$ cat src/rtl/loader_pkg.sv
// Shared definitions for the program loader: FSM states and image geometry.
package loader_pkg;

  typedef enum logic [2:0] {
    IDLE,
    LOAD,
    CHECK,
    DONE,
    ERR
  } loaderState_t;

  localparam int WORD_BYTES = 4;
  localparam int MAX_WORDS  = 256;

endpackage

$ cat src/rtl/prog_loader_if.sv
// Byte-stream input and instruction-memory write bus of the program loader.
interface prog_loader_if;

  logic        i_valid;
  logic [7:0]  i_byte;
  logic        o_ready;
  logic        i_start;
  logic        o_we;
  logic [7:0]  o_waddr;
  logic [31:0] o_wdata;
  logic        o_cpu_rst_n;
  logic        o_done;
  logic        o_err;

  modport master (
    output i_valid, i_byte, i_start,
    input  o_ready, o_we, o_waddr, o_wdata, o_cpu_rst_n, o_done, o_err
  );

  modport slave (
    input  i_valid, i_byte, i_start,
    output o_ready, o_we, o_waddr, o_wdata, o_cpu_rst_n, o_done, o_err
  );

endinterface

$ cat src/rtl/word_packer.sv
// Packs a byte stream big-endian into 32-bit words; flags the byte that completes a word.
module word_packer
  import loader_pkg::*;
(
  input  logic        clock,
  input  logic        rstN,
  input  logic        clear,
  input  logic        shiftEn,
  input  logic [7:0]  byteIn,
  output logic [31:0] packedWord,
  output logic        wordComplete
);

  logic [23:0] shiftReg;
  logic [1:0]  byteCnt;

  // The completing byte is appended combinationally so the word is ready in the same cycle.
  assign wordComplete = shiftEn && (byteCnt == 2'(WORD_BYTES - 1));
  assign packedWord   = {shiftReg, byteIn};

  always_ff @(posedge clock or negedge rstN) begin
    if (!rstN) begin
      shiftReg <= '0;
      byteCnt  <= '0;
    end else if (clear) begin
      shiftReg <= '0;
      byteCnt  <= '0;
    end else if (shiftEn) begin
      shiftReg <= {shiftReg[15:0], byteIn};
      byteCnt  <= byteCnt + 2'd1;
    end
  end

endmodule

$ cat src/rtl/prog_loader.sv
// Streams a length-prefixed, XOR-checksummed program image into instruction memory
// and holds the CPU in reset until a good image has been loaded.
module prog_loader
  import loader_pkg::*;
(
  input  logic         i_clk,
  input  logic         i_rst_n,
  prog_loader_if.slave bus
);

  loaderState_t state, stateNext;

  logic        accept;
  logic        packClear;
  logic        packShift;
  logic        wordComplete;
  logic [31:0] packedWord;
  logic [7:0]  wordIdx;
  logic [7:0]  lastIdx;
  logic [7:0]  checksum;
  logic        we;
  logic [7:0]  wAddr;
  logic [31:0] wData;

  assign accept    = bus.i_valid & bus.o_ready;
  assign packClear = (state == IDLE) & accept;
  assign packShift = (state == LOAD) & accept;

  word_packer uPacker (
    .clock        (i_clk),
    .rstN         (i_rst_n),
    .clear        (packClear),
    .shiftEn      (packShift),
    .byteIn       (bus.i_byte),
    .packedWord   (packedWord),
    .wordComplete (wordComplete)
  );

  always_ff @(posedge i_clk or negedge i_rst_n) begin
    if (!i_rst_n) state <= IDLE;
    else          state <= stateNext;
  end

  always_comb begin
    stateNext = state;
    unique case (state)
      IDLE:     if (accept) stateNext = LOAD;
      LOAD:     if (wordComplete && (wordIdx == lastIdx)) stateNext = CHECK;
      CHECK:    if (accept) stateNext = (bus.i_byte == checksum) ? DONE : ERR;
      DONE, ERR: if (bus.i_start) stateNext = IDLE;
      default:  stateNext = IDLE;
    endcase
  end

  // A count byte of 0 gives lastIdx 255, so the 8-bit word index covers all 256 words.
  always_ff @(posedge i_clk or negedge i_rst_n) begin
    if (!i_rst_n) begin
      wordIdx  <= '0;
      lastIdx  <= '0;
      checksum <= '0;
      we       <= 1'b0;
      wAddr    <= '0;
      wData    <= '0;
    end else begin
      we <= 1'b0;
      if (packClear) begin
        wordIdx  <= '0;
        checksum <= '0;
        lastIdx  <= bus.i_byte - 8'd1;
      end
      if (packShift) begin
        checksum <= checksum ^ bus.i_byte;
        if (wordComplete) begin
          we      <= 1'b1;
          wAddr   <= wordIdx;
          wData   <= packedWord;
          wordIdx <= wordIdx + 8'd1;
        end
      end
    end
  end

  assign bus.o_ready     = i_rst_n & ((state == IDLE) | (state == LOAD) | (state == CHECK));
  assign bus.o_we        = we;
  assign bus.o_waddr     = wAddr;
  assign bus.o_wdata     = wData;
  assign bus.o_cpu_rst_n = (state == DONE);
  assign bus.o_done      = (state == DONE);
  assign bus.o_err       = (state == ERR);

endmodule
$ cat src/flat_wrapper.sv
// flat-port wrapper written by rule: the top's interface ports become plain ports
module prog_loader_flat import loader_pkg::*;
  (i_clk, i_rst_n, bus_i_valid, bus_i_byte, bus_i_start, bus_o_ready, bus_o_we, bus_o_waddr, bus_o_wdata, bus_o_cpu_rst_n, bus_o_done, bus_o_err);
  prog_loader_if bus_i ();
  input  logic i_clk;
  input  logic i_rst_n;
  input wire logic [$bits(bus_i.i_valid)-1:0] bus_i_valid;
  input wire logic [$bits(bus_i.i_byte)-1:0] bus_i_byte;
  input wire logic [$bits(bus_i.i_start)-1:0] bus_i_start;
  output wire logic [$bits(bus_i.o_ready)-1:0] bus_o_ready;
  output wire logic [$bits(bus_i.o_we)-1:0] bus_o_we;
  output wire logic [$bits(bus_i.o_waddr)-1:0] bus_o_waddr;
  output wire logic [$bits(bus_i.o_wdata)-1:0] bus_o_wdata;
  output wire logic [$bits(bus_i.o_cpu_rst_n)-1:0] bus_o_cpu_rst_n;
  output wire logic [$bits(bus_i.o_done)-1:0] bus_o_done;
  output wire logic [$bits(bus_i.o_err)-1:0] bus_o_err;
  assign bus_i.i_valid = bus_i_valid;
  assign bus_i.i_byte = bus_i_byte;
  assign bus_i.i_start = bus_i_start;
  assign bus_o_ready = bus_i.o_ready;
  assign bus_o_we = bus_i.o_we;
  assign bus_o_waddr = bus_i.o_waddr;
  assign bus_o_wdata = bus_i.o_wdata;
  assign bus_o_cpu_rst_n = bus_i.o_cpu_rst_n;
  assign bus_o_done = bus_i.o_done;
  assign bus_o_err = bus_i.o_err;
  prog_loader u_core (.i_clk(i_clk), .i_rst_n(i_rst_n), .bus(bus_i));
endmodule
$ cat config.mk
export PLATFORM = ihp-sg13g2
export DESIGN_NAME = prog_loader_flat
export DESIGN_NICKNAME = d
export VERILOG_FILES = /design/src/rtl/loader_pkg.sv /design/src/rtl/prog_loader_if.sv /design/src/rtl/word_packer.sv /design/src/rtl/prog_loader.sv /design/src/flat_wrapper.sv
export SDC_FILE = /design/constraint.sdc
export NUM_CORES = 1
export LEC_CHECK = 0
export ABC_CLOCK_PERIOD_IN_PS = 2100
export BUFFER_PORTS_ARGS = -buffer_cell sg13g2_buf_4
export CAP_MARGIN = 40
export CORE_MARGIN = 20
export CORE_UTILIZATION = 40
export CTS_CLUSTER_DIAMETER = 200
export DETAILED_ROUTE_END_ITERATION = 12
export PLACE_DENSITY_LB_ADDON = 0.1
export SYNTH_ARGS = -nofsm -noshare
export SYNTH_HDL_FRONTEND = slang
export SYNTH_HIERARCHICAL = 1
export SYNTH_SLANG_ARGS = --single-unit
$ cat constraint.sdc
create_clock -name i_clk -period 2.1 [get_ports i_clk]
set_input_delay 0.42 -clock i_clk [delete_from_list [all_inputs] [get_ports i_clk]]
set_output_delay 0.42 -clock i_clk [all_outputs]
set_load 0.005 [all_outputs]
==> results of run 1 <==
cell families (layout without fill, tap and decap cells):
group	Yosys count	in the layout	synth area share (%)
mux	41	41	9.23
buf+inv	37	126	6.39
simple gates	130	130	14.0
compound gates	59	59	8.40
flops	94	94	57.1
xor+xnor	27	27	4.86
metal layers:
| metal | up-vias | track usage (%) | wire length [um] |
|---|---|---|---|
| Metal1 | 1545 | - | - |
| Metal5 | - | 0 | 4 |
| Metal3 | 9 | 9.53 | 6270 |
| Metal2 | 1274 | 13.2 | 6830 |
| Metal4 | 2 | 0 | 62 |
metrics by stage:
step                      instances  hold slack [ns]  instance area, sq um  setup WS, ns  power [mW]
after detailed placement        458            0.288                  8730         0.164        4.42
final                           477            0.293                  9490         0.397        6.04
after floorplan                 388            0.270                  8080        0.0129        3.99
after CTS                       477            0.297                  9490         0.373        6.10
after global routing            477            0.312                  9490         0.231        6.29
after global placement          458            0.284                  8730         0.181        4.40
Yosys cell counts:
master           instances  area, sq um
sg13g2_dfrbpq_1         94         4600
sg13g2_mux2_1           41          744
sg13g2_nand2_1          38          276
sg13g2_nand2b_1         35          318
sg13g2_o21ai_1          30          272
sg13g2_a21oi_2          24          348
sg13g2_nor2_1           20          145
sg13g2_xor2_1           20          290
sg13g2_buf_1            13         94.3
sg13g2_nor3_1            7         63.5
sg13g2_xnor2_1           7          102
sg13g2_buf_2             6         54.4
sg13g2_inv_1             6         32.7
sg13g2_and2_1            5         45.4
sg13g2_buf_16            4          181
sg13g2_buf_4             4         58.1
sg13g2_buf_8             4         94.3
sg13g2_nand3_1           4         36.3
sg13g2_nor2b_1           4         36.3
sg13g2_a21o_1            3         38.1
sg13g2_and3_1            3         38.1
sg13g2_nand4_1           3         32.7
sg13g2_nor4_1            3         32.7
sg13g2_a21oi_1           2         18.1
sg13g2_nand3b_1          2         25.4
sg13g2_or2_2             2         21.8
sg13g2_or4_1             2         29.0
sg13g2_nor3_2            1         16.3
sg13g2_or2_1             1         9.07
flip-flops by register name, summed over array words and instances, names as in the netlist, 2 cells and up:
signal,count
u_core/wordIdx,8
u_core/state,3
u_core/checksum,8
u_core/bus.o_waddr,8
u_core/uPacker/shiftReg,24
u_core/bus.o_wdata,32
u_core/uPacker/byteCnt,2
u_core/lastIdx,8
critical path, delay by kind of cell, from the launching register on:
kind,cells,cell delay (ns)
buf+inv,3,0.46
flops,1,0.27
mux,1,0.18
simple gates,5,0.68
layout make-up:
| type | count | area (sq um) |
|---|---|---|
| inverter | 6 | 34.5 |
| timing repair buffer | 101 | 1150 |
| sequential | 94 | 4600 |
| fill | 1061 | 9780 |
| clock buffer | 17 | 749 |
| multi-input combinational | 257 | 2940 |
| clock inverter | 2 | 10.9 |
final timing paths:
check	startpoint	end	slack, ns
worst max-delay path	u_core/state[0]$_DFFE_PN0P_	u_core/bus.o_wdata[7]$_DFFE_PN0P_	0.40
max in group asynchronous	i_rst_n	u_core/bus.o_wdata[13]$_DFFE_PN0P_	0.72
worst min register to register	u_core/lastIdx[3]$_DFFE_PN0P_	u_core/lastIdx[3]$_DFFE_PN0P_	0.29
min in group asynchronous	i_rst_n	u_core/lastIdx[2]$_DFFE_PN0P_	0.56
worst max register to register	u_core/state[0]$_DFFE_PN0P_	u_core/bus.o_wdata[7]$_DFFE_PN0P_	0.40
worst min-delay path	u_core/lastIdx[3]$_DFFE_PN0P_	u_core/lastIdx[3]$_DFFE_PN0P_	0.29
power breakdown:
part / switching, mW / total (mW) / internal [mW]
clock network: 0.528 / 1.67 / 1.14
logic: 0.339 / 0.916 / 0.577
registers: 0.247 / 3.46 / 3.21
==> results, run 1 <==
- By startpoint and endpoint, the worst setup path is classified as flip-flop to flip-flop.
- Of the synthesized area, sequential elements account for a little under three fifths.
- Each instance of the synthesized netlist takes up on average around 21 sq um.
- The post-CTS repair timing setup buffer count is 0.
- The checks that failed: fanout limit.
- The static leakage is 684 nW.
- The element type at the critical path end is a flip-flop.
- The maximum level of the CTS H-tree is 4.
- The most numerous cell type found on the critical path is sg13g2_buf_2.
- After detailed routing, the average wire length per cell comes to between 20 and 30 um.
- The number of iterations in the first detailed-routing pass is 4.
- In the layout the commonest cells are sg13g2_dfrbpq_1, sg13g2_buf_4, sg13g2_mux2_1.
- The flow ran to the end, but the final reports show violations.
- The net count of the finished layout is 489.
- The total routing usage reported by global routing is approximately 5.6%.
- The end-of-flow core utilization is roughly 49%.
- The final number of hold-violating endpoints came to 0.
- In this run the worst hold path is classified as flip-flop to flip-flop.
- The count of warnings emitted by yosys is 5.
- After the first detailed-routing iteration, the DRC count stood at roughly 130.
- Derived from the worst setup path, the maximum achievable clock frequency is around 600 MHz.
- The floorplan die width is ~180 um.
- Traced cell by cell, the critical path runs through nand2b_1 > or2_2 > inv_2 > and3_1 > nand3b_1 > nor2_1 > buf_2 > buf_2 > mux2_1.
- The tree is rooted in a sg13g2_buf_8.
- The startpoint type of the worst setup path is a flip-flop.
- The top-level port count is 57.
- The remaining global-route overflow is 0.
- The pin slew with the least headroom to its limit is 0.255 ns.
- The initial utilization of the core area, before any placement, comes to 41.8%.
- The data arrival at the endpoint of the critical path is between 1.5 and 2 ns.
- The reported max-cap violation count is 0.
- For this block, the via count after detailed routing is about 2,800.
- The number of global-route vias before repair is 3,194.
- The weighted congestion reported at the end of routability-driven placement is roughly 0.50.
- The highest fanout seen on the critical path is 8.
- After clock tree synthesis, the clock-pin slew on the worst setup and hold paths is around 0.03 ns.
- The power density over cell area is 637 nW/um^2.
- The total length of routed wires is ~13,000 um.
- Summed over all nets, the half-perimeter wirelength after detailed placement is a little under 10,000 um.
- The relative area change from synthesis to final layout is 17.7%.
- The maximum resistive drop on vdd is between 8 and 9 mV.
- The clock arrives with 0.00367 ns of skew.
- Counting distinct cell types in the post-synthesis netlist gives 29.
- Counting the buffers created by CTS gives 17.
- The synthesized net count is 400.
- Entering global routing, the biggest net connects 17 pins.
- The number of setup violations in the final report is 0.
- In this run, synthesis produced a sequential element count of 94.
- The clock drives 94 sinks.
- The first global-routing pass estimated 21,000 um of wire.
- The part of the cycle the worst path needs is 81.1%.
- The most common cell after layout, fill and taps aside is sg13g2_dfrbpq_1.
- TritonCTS built the clock tree.
- Cells with a size suffix above 1 make up approximately 22% of the layout.
- The summed negative setup slack over all endpoints is 0 ns.
- The later pin in the worst-skew pair is clocked with a latency of just under 0.3 ns.
- In the synthesized netlist, the number of instances is slightly below 400.
- The cell depth of the worst min-delay path is 2.
- The delay contributed by the slowest stage of the critical path is about 0.27 ns.
- Counting along the longest clock path gives a buffer depth of 2.
- The number of antenna violations at the first check in global routing is 0.
- The minimum clock period is about 1.7 ns.
- The worst slew margin relative to its limit is 89.8%.
- The number of max-fanout violations in the final report is 1.
- Setup repair after global routing left no endpoint under its margin.
- During tapcell insertion the tool placed 0 well taps.
- The overall die height is 182 um.
- The via count normalized by instance count is 5.93.
- STA puts the critical path data required time at roughly 2.3 ns.
- The core region is a little under 20,000 sq um.
- The overall die area is about 33,000 sq um.
- Buffers inserted to repair hold after CTS numbered 0.
- The final-report max-slew violation count came to 0.
- On the critical path, the stage with the largest delay is an instance of sg13g2_dfrbpq_1.
- The number of antenna diodes in the final layout is 0.
- In the routed design, unresolved DRC markers number 0.
- The number of port buffers is 56.
- The floorplan has 36 rows.
- Post-CTS repair changed the size of 0 cells.
- The count of nets left with antenna violations once routing finished came out at 0.
- The combined area of all synthesized cells is slightly above 8000 sq um.
- The worst register-to-register path has a depth of 9.
Note: power is estimated with default switching activity, not from simulation.
==> inputs of run 2 (changes only) <==
--- a/config.mk
+++ b/config.mk
@@ -5,7 +5,7 @@
 export SDC_FILE = /design/constraint.sdc
 export NUM_CORES = 1
 export LEC_CHECK = 0
-export ABC_CLOCK_PERIOD_IN_PS = 2100
+export ABC_CLOCK_PERIOD_IN_PS = 1700
 export BUFFER_PORTS_ARGS = -buffer_cell sg13g2_buf_4
 export CAP_MARGIN = 40
 export CORE_MARGIN = 20
==> constraint.sdc (replaced) <==
create_clock -name i_clk -period 1.7 [get_ports i_clk]
set_input_delay 0.34 -clock i_clk [delete_from_list [all_inputs] [get_ports i_clk]]
set_output_delay 0.34 -clock i_clk [all_outputs]
set_load 0.005 [all_outputs]
==> results, run 2 (synthesized netlist as in run 1, its figures left out) <==
- Traced cell by cell, the critical path runs through nand2b_1 > or2_2 > inv_8 > and3_1 > nand3b_1 > nor2_1 > buf_8 > buf_1 > mux2_1.
- The number of max-fanout violations in the final report is 1 (unchanged).
- The detailed router's first-iteration violation count was 106 (-18%).
- The number of clock sinks was 94 (unchanged).
- The combined buffer and inverter count along the critical path is 3 (unchanged).
- STA classifies the critical path startpoint as a flip-flop.
- The pin slew with the least headroom to its limit is 0.247 ns (-0.00776 ns).
- The count of nets after finishing is 496 (+1.4%).
- The relative area change from synthesis to final layout is 20.3%.
- The maximum clock rate was 638 MHz (+8.6%).
- The clock latency at the later pin of the worst-skew pair is 0.29 ns (about the same).
- The flow ran to the end, but the final reports show violations.
- The starting utilization of the core area was 41.8% (unchanged).
- The number of global-route vias before repair was 3,257 (+2.0%).
- The cell with the largest stage delay on the worst path is sg13g2_dfrbpq_1.
- The path class of the tightest hold or removal check is primary input to flip-flop.
- The weighted congestion reported at the end of routability-driven placement came to 0.500 (+0.81%).
- The static leakage is 672 nW (-1.8%).
- The final number of hold-violating endpoints came to 0 (unchanged).
- The most common cell after layout, fill and taps aside is sg13g2_dfrbpq_1.
- The net switching share of the total power is 18.6% (+0.19 points).
- The highest fanout seen on the critical path was 8 (unchanged).
- The overall die area is 33,100 sq um (unchanged).
- The post-CTS repair timing setup buffer count is 0 (unchanged).
- The fraction of layout cells with a size suffix above 1 is 22.9% (+0.71 points).
- The required time of the worst setup path is 1.88 ns (-0.39 ns).
- The maximum buffer depth of the clock tree is 2 (unchanged).
- The total routing usage reported by global routing is 5.81% (+0.23 points).
- The end of the worst hold path is u_core/uPacker/shiftReg[7]$_DFFE_PN0P_.
- The routed length per placed instance is 28.1 um (+1.7%).
- The number of iterations in the first detailed-routing pass is 4 (unchanged).
- Leaving out fill and tap cells, the most frequent cells in the layout are sg13g2_dfrbpq_1, sg13g2_buf_4, sg13g2_buf_1.
- The well-tap cell count is 0 (unchanged).
- The count of cells resized by post-cts repair is 0 (unchanged).
- The end-of-flow core utilization is 50.3% (+1.1 points).
- In this run the critical register-to-register path is launched from u_core/state[0]$_DFFE_PN0P_.
- The total number of vias is 2,888 (+2.0%).
- The number of rows created at floorplan came to 36 (unchanged).
- The worst setup skew after layout was 0.00721 ns (+0.00354 ns).
- The number of antenna violations at the first check in global routing is 0 (unchanged).
- The delay contributed by the slowest stage of the critical path was 0.24 ns (-0.03 ns).
- The post-detailed-route count of antenna-violating nets is 0 (unchanged).
- The minimum clock period is 1.57 ns (-0.135 ns).
- The worst slew margin relative to its limit came to 90.2% (+0.31 points).
- The power density over cell area is 774 nW/um^2 (+21%).
- The worst hold slack came to 0.256 ns (-0.0368 ns).
- The maximum level of the CTS H-tree is 4 (unchanged).
- STA classifies the critical path endpoint as a flip-flop.
- The reg2reg setup slack is 0.13 ns (-0.26 ns).
- The first-pass GRT wire length was 22,000 um (+4.5%).
- The relative contribution of sequential cells to total power is 56.9% (-0.3 points).
- The number of flip-flops under the largest register name is 32 (unchanged).
- The clock buffer count from CTS is 17 (unchanged).
- The post-DP HPWL came to 10,300 um (+4.8%).
- The capture point of the worst reg-to-reg path is u_core/bus.o_wdata[23]$_DFFE_PN0P_.
- The summed negative setup slack over all endpoints is 0 ns (unchanged).
- The number of port buffers is 56 (unchanged).
- TritonCTS built the clock tree.
- The floorplan die width is 182 um (unchanged).
- The overall die height is 182 um (unchanged).
- The via count normalized by instance count came to 5.97 (+0.57%).
- The data arrival at the endpoint of the critical path is 1.74 ns (-0.14 ns).
- The worst hold path begins at bus_i_byte[7].
- The design internal power came to 6.10 mW (+24%).
- The number of hold-repair buffers added at the cts stage is 0 (unchanged).
- The top-level port count came to 57 (unchanged).
- The net switching power figure is 1.40 mW (+25%).
- The startpoint-to-endpoint class of the critical path is flip-flop to flip-flop.
- In this run the clock root is driven by a sg13g2_buf_8.
- The diode insertion count for antenna repair came to 0 (unchanged).
- Setup repair after global routing left no endpoint under its margin.
- The cell depth of the worst min-delay path was 3 (+1).
- The core box area is 19,300 sq um (unchanged).
- The clock transition time at the flip-flop clock pins of the worst setup and hold paths is 0.03 ns (about the same).
- The total length of routed wires is 13,600 um (+3.2%).
- The final-report max-slew violation count is 0 (unchanged).
- The remaining global-route overflow is 0 (unchanged).
- The sum of internal, switching and leakage power is 7.50 mW (+24%).
- The proportion of power drawn by the clock network is 27.6% (about the same).
- The family of cells with the greatest summed delay on the critical path is simple AND/OR/NAND/NOR gates.
- The number of setup violations in the final report is 0 (unchanged).
- The part of the cycle the worst path needs was 92.2% (+11 points).
- The DRC violations left is 0 (unchanged).
- The maximum resistive drop on vdd was 19.5 mV (+130%).
- The reported max-cap violation count was 0 (unchanged).
- The combinational fraction of design power is 15.5% (+0.3 points).
- The cell count of the worst reg-to-reg path came to 9 (unchanged).
- The pin count of the biggest net entering global routing is 17 (unchanged).
- The checks that failed: fanout limit.
[run 2: metal layers]
layer   wire length [um]  GRT usage (%)  vias to the layer above
Metal5                 0              0                        -
Metal4                38              0                        0
Metal3              6660           10.2                        6
Metal2              6880           13.4                     1329
Metal1                 -              -                     1553
[run 2: area by class of cell]
cell class                 instances  area, sq um
clock buffer                      17          749
inverter                           6         45.4
clock inverter                     2         10.9
fill                            1071         9580
sequential                        94         4600
multi-input combinational        257         2940
timing repair buffer             108         1340
[run 2: power groups by stage]
stage / clock, mW / combinational, mW / sequential (mW)
6_report: 2.07 / 1.16 / 4.27
3_3_place_gp: 0 / 1.16 / 4.30
3_5_place_dp: 0 / 1.18 / 4.30
2_1_floorplan: 0 / 0.756 / 4.20
5_1_grt: 2.18 / 1.29 / 4.34
4_1_cts: 2.10 / 1.19 / 4.28
[run 2: how the worst max path moves through the flow]
stage | start | slack (ns) | to | depth (start not counted)
6_report | u_core/state[0]$_DFFE_PN0P_ | 0.13 | u_core/bus.o_wdata[23]$_DFFE_PN0P_ | 9
2_1_floorplan | i_rst_n | -0.25 | u_core/wordIdx[7]$_DFF_PN0_ | 13
5_1_grt | u_core/state[0]$_DFFE_PN0P_ | 0.006 | u_core/uPacker/shiftReg[15]$_DFFE_PN0P_ | 9
4_1_cts | u_core/state[0]$_DFFE_PN0P_ | 0.13 | u_core/bus.o_wdata[8]$_DFFE_PN0P_ | 9
3_5_place_dp | i_rst_n | -0.009 | u_core/bus.o_wdata[23]$_DFFE_PN0P_ | 10
3_3_place_gp | i_rst_n | -0.01 | u_core/bus.o_waddr[2]$_DFFE_PN0P_ | 10
[run 2: stage by stage]
step           worst slack (ns)  area [sq um]  std cells
2_1_floorplan            -0.252          8220        388
3_3_place_gp            -0.0111          8930        465
3_5_place_dp           -0.00905          8930        465
4_1_cts                   0.131          9690        484
5_1_grt                 0.00557          9690        484
6_report                  0.133          9690        484
[run 2: worst min-delay path, delay by kind of cell]
| kind | cells | cell delay (ns) |
|---|---|---|
| buf+inv | 1 | 0.08 |
| simple gates | 1 | 0.05 |
| compound gates | 1 | 0.05 |
==> inputs of run 3 (changes only) <==
--- a/config.mk
+++ b/config.mk
@@ -5,11 +5,12 @@
 export SDC_FILE = /design/constraint.sdc
 export NUM_CORES = 1
 export LEC_CHECK = 0
+export ABC_AREA = 1
 export ABC_CLOCK_PERIOD_IN_PS = 1700
 export BUFFER_PORTS_ARGS = -buffer_cell sg13g2_buf_4
 export CAP_MARGIN = 40
 export CORE_MARGIN = 20
-export CORE_UTILIZATION = 40
+export CORE_UTILIZATION = 45
 export CTS_CLUSTER_DIAMETER = 200
 export DETAILED_ROUTE_END_ITERATION = 12
 export PLACE_DENSITY_LB_ADDON = 0.1
==> results, run 3 <==
- The total routing usage reported by global routing is 5.97% (+0.15 points).
- TritonCTS built the clock tree.
- The post-synthesis area per instance is 18.3 sq um (-12%).
- The most used routing layer is Metal2.
- The maximum level of the CTS H-tree is 4 (unchanged).
- The starting utilization of the core area is 47.0% (+5.2 points).
- The minimum clock period came to 1.39 ns (-0.173 ns).
- The startpoint type of the worst setup path is a flip-flop.
- The flow ran to the end, but the final reports show violations.
- Leaving out fill and tap cells, the most frequent cells in the layout are sg13g2_dfrbpq_1, sg13g2_nand2_1, sg13g2_buf_4.
- The number of hold-repair buffers added at the cts stage is 0 (unchanged).
- The relative contribution of sequential cells to total power is 65.0% (+8.1 points).
- The net switching power figure is 1.16 mW (-17%).
- The routed length per placed instance is 23.8 um (-15%).
- The part of the cycle the worst path needs is 82.0% (-10 points).
- The design internal power was 4.63 mW (-24%).
- The via count normalized by instance count is 5.75 (-3.7%).
- The number of setup violations in the final report is 0 (unchanged).
- The most common cell after layout, fill and taps aside is sg13g2_dfrbpq_1.
- The cell area reported after detailed placement is 8510 sq um (-4.8%).
- The number of flip-flops under the largest register name is 32 (unchanged).
- The post-CTS repair timing setup buffer count is 0 (unchanged).
- The first-pass GRT wire length is 19,400 um (-12%).
- The worst slew margin relative to its limit is 91.1% (+0.90 points).
- The post-synthesis register bit count came to 94 (unchanged).
- The static leakage was 507 nW (-25%).
- The clock buffer count from CTS is 17 (unchanged).
- The post-layout instance area is 8910 sq um (-8.1%).
- The commonest cells after synthesis are sg13g2_dfrbpq_1, sg13g2_nand2_1, sg13g2_inv_1.
- The area growth from synthesis to layout is 17.3%.
- The worst hold path class is primary input to flip-flop.
- The data arrival at the endpoint of the critical path is 1.61 ns (-0.13 ns).
- The cell depth of the worst min-delay path came to 2 (-1).
- The total length of routed wires is 12,100 um (-11%).
- The final-report max-slew violation count was 0 (unchanged).
- The fraction of layout cells with a size suffix above 1 was 17.2% (-5.8 points).
- The reported max-cap violation count is 0 (unchanged).
- The number of global-route vias before repair is 3,112 (-4.5%).
- The weighted congestion reported at the end of routability-driven placement was 0.495 (-1.1%).
- The well-tap cell count was 0 (unchanged).
- The highest fanout seen on the critical path was 5 (-3).
- The top-level port count is 57 (unchanged).
- The final reports fail on fanout limit.
- The worst setup skew after layout is 0.00343 ns (-0.00378 ns).
- The proportion of power drawn by the clock network was 21.2% (-6.4 points).
- The number of iterations in the first detailed-routing pass is 4 (unchanged).
- The maximum resistive drop on vdd is 19.8 mV (+1.6%).
- The synthesized design spends more area on one cell type than any other, namely sg13g2_dfrbpq_1.
- The diode insertion count for antenna repair is 0 (unchanged).
- The number of filler cells placed in the layout is 876 (-18%).
- The maximum buffer depth of the clock tree came to 2 (unchanged).
- The flip-flop and latch area is 4600 sq um (unchanged).
- The remaining global-route overflow is 0 (unchanged).
- The startpoint-to-endpoint class of the critical path is flip-flop to flip-flop.
- The share of the synthesized area in the top cell type came to 60.6% (+3.5 points).
- The sum of internal, switching and leakage power came to 5.80 mW (-23%).
- The synthesized net count was 427 (+6.8%).
- The post-route non-filler standard cell count is 507 (+4.8%).
- The global routing usage on Metal2 is 13.9% (+0.53 points).
- The power density over cell area is 650 nW/um^2 (-16%).
- The sequential area share after synthesis is 60.6% (+3.5 points).
- The pin count of the biggest net entering global routing is 17 (unchanged).
- The combinational fraction of design power was 13.8% (-1.7 points).
- The number of max-fanout violations in the final report is 1 (unchanged).
- The net switching share of the total power is 20.1% (+1.4 points).
- The core box area is 16,200 sq um (-16%).
- The number of distinct standard cells referenced by the synthesized netlist came to 29 (unchanged).
- The tree is rooted in a sg13g2_buf_4.
- The total number of vias is 2,913 (+0.87%).
- Setup repair after global routing left no endpoint under its margin.
- The number of clock sinks is 94 (unchanged).
- The floorplan die width is 170 um (-6.6%).
- The post-detailed-route count of antenna-violating nets is 0 (unchanged).
- The summed negative setup slack over all endpoints is 0 ns (unchanged).
- The final number of hold-violating endpoints came to 0 (unchanged).
- The combined area of all synthesized cells is 7600 sq um (-5.7%).
- The fraction of Metal4 tracks used by global routing is 0% (unchanged).
- The cell count of the worst reg-to-reg path is 14 (+5).
- The dominant cell by count in the synthesized netlist is sg13g2_dfrbpq_1.
- Ranked by total cell area, the synthesized netlist is headed by sg13g2_dfrbpq_1, sg13g2_mux2_1, sg13g2_nand2_1.
- The count of cells resized by post-cts repair is 0 (unchanged).
- The overall die area is 28,900 sq um (-13%).
- The required time of the worst setup path came to 1.92 ns (+0.04 ns).
- The post-DP HPWL is 9480 um (-8.2%).
- The clock transition time at the flip-flop clock pins of the worst setup and hold paths came to 0.04 ns (about the same).
- The count of warnings emitted by yosys was 5 (unchanged).
- The number of port buffers is 56 (unchanged).
- The maximum clock rate was 717 MHz (+12%).
- The DRC violations left is 0 (unchanged).
- The number of instances in the synthesized netlist was 415 (+7.0%).
- The number of rows created at floorplan is 33 (-8.3%).
- The total instance count after detailed placement is 488 (+4.9%).
- The multi-input logic area is 2450 sq um (-16%).
- The clock latency at the later pin of the worst-skew pair is 0.33 ns (+0.04 ns).
- The pin slew with the least headroom to its limit is 0.224 ns (-0.0226 ns).
- The number of antenna violations at the first check in global routing was 0 (unchanged).
- The count of nets after finishing is 519 (+4.6%).
- The detailed router's first-iteration violation count is 66 (-38%).
- STA classifies the critical path endpoint as a flip-flop.
- The overall die height is 170 um (-6.6%).
- The commonest register cell after synthesis is sg13g2_dfrbpq_1.
- The Metal3 usage is 10.3% (+0.14 points).
[run 3: cell types whose count changed after synthesis, moves of 15 or more]
| cell | previous run | this run |
|---|---|---|
| sg13g2_inv_1 | 6 | 55 |
| sg13g2_nand2_1 | 38 | 76 |
| sg13g2_nand2b_1 | 35 | 4 |
| sg13g2_a21oi_2 | 24 | 0 |
| sg13g2_xor2_1 | 20 | 1 |
| sg13g2_nand3_1 | 4 | 19 |
| sg13g2_o21ai_1 | 30 | 45 |
[run 3: path summary, 6_finish.rpt]
check / from / to / slack, ns
setup / recovery: u_core/state[2]$_DFFE_PN0P_ / u_core/state[0]$_DFFE_PN0P_ / 0.31
hold / removal: bus_i_byte[0] / u_core/lastIdx[0]$_DFFE_PN0P_ / 0.20
setup reg to reg: u_core/state[2]$_DFFE_PN0P_ / u_core/state[0]$_DFFE_PN0P_ / 0.31
hold reg to reg: u_core/uPacker/shiftReg[16]$_DFFE_PN0P_ / u_core/uPacker/shiftReg[16]$_DFFE_PN0P_ / 0.29
max in group asynchronous: i_rst_n / u_core/uPacker/shiftReg[21]$_DFFE_PN0P_ / 0.63
min in group asynchronous: i_rst_n / u_core/state[1]$_DFFE_PN0P_ / 0.38
[run 3: power groups by stage]
stage                     Clock, mW  Sequential [mW]  Combinational [mW]
after global routing           1.33             3.81               0.918
final                          1.23             3.77               0.798
after floorplan                   0             3.74               0.597
after global placement            0             3.80               0.777
after detailed placement          0             3.81               0.800
after CTS                      1.25             3.78               0.804
[run 3: per-stage QoR]
stage	utilization [%]	setup WS, ns	hold WS, ns
floorplan	-	0.203	0.267
global route	55.1	0.120	0.182
detailed placement	52.6	0.132	0.283
finish	55.1	0.305	0.204
CTS	55.1	0.288	0.191
global placement	52.6	0.145	0.281
[run 3: worst max-delay path: stages, from the launching register on]
cell             delay [ns]
sg13g2_dfrbpq_1        0.21
sg13g2_inv_1           0.06
sg13g2_nand4_1         0.15
sg13g2_nor2b_2         0.08
sg13g2_nand3_1         0.11
sg13g2_inv_1           0.10
sg13g2_inv_1           0.05
sg13g2_a21oi_1         0.07
sg13g2_nand3_1         0.08
sg13g2_nor2b_1         0.07
sg13g2_nand2_1         0.07
sg13g2_nand2_1         0.07
sg13g2_nand2_1         0.07
sg13g2_nand2_1         0.05
sg13g2_nand2_1         0.05
[run 3: area by class of cell]
cell class	instances	area share, %
clock inverter	2	0.122
sequential	94	51.7
multi-input combinational	244	27.6
inverter	56	3.44
clock buffer	17	4.40
timing repair buffer	94	12.8
[run 3: logic make-up after synthesis]
kind of cell | synth area share [%]
AOI/OAI and AO/OA | 7.52
xor gates and xnor gates | 2.48
buffers and inverters | 7.07
DFF | 60.6
muxes | 7.88
and+or+nand+nor | 14.4
[run 3: layer usage]
layer   part of all wire [%]  wire length (um)  vias up
Metal4                  0.35                42        0
Metal1                     -                 -     1588
Metal3                    49              5910       19
Metal5                     0                 0        -
Metal2                    51              6130     1306
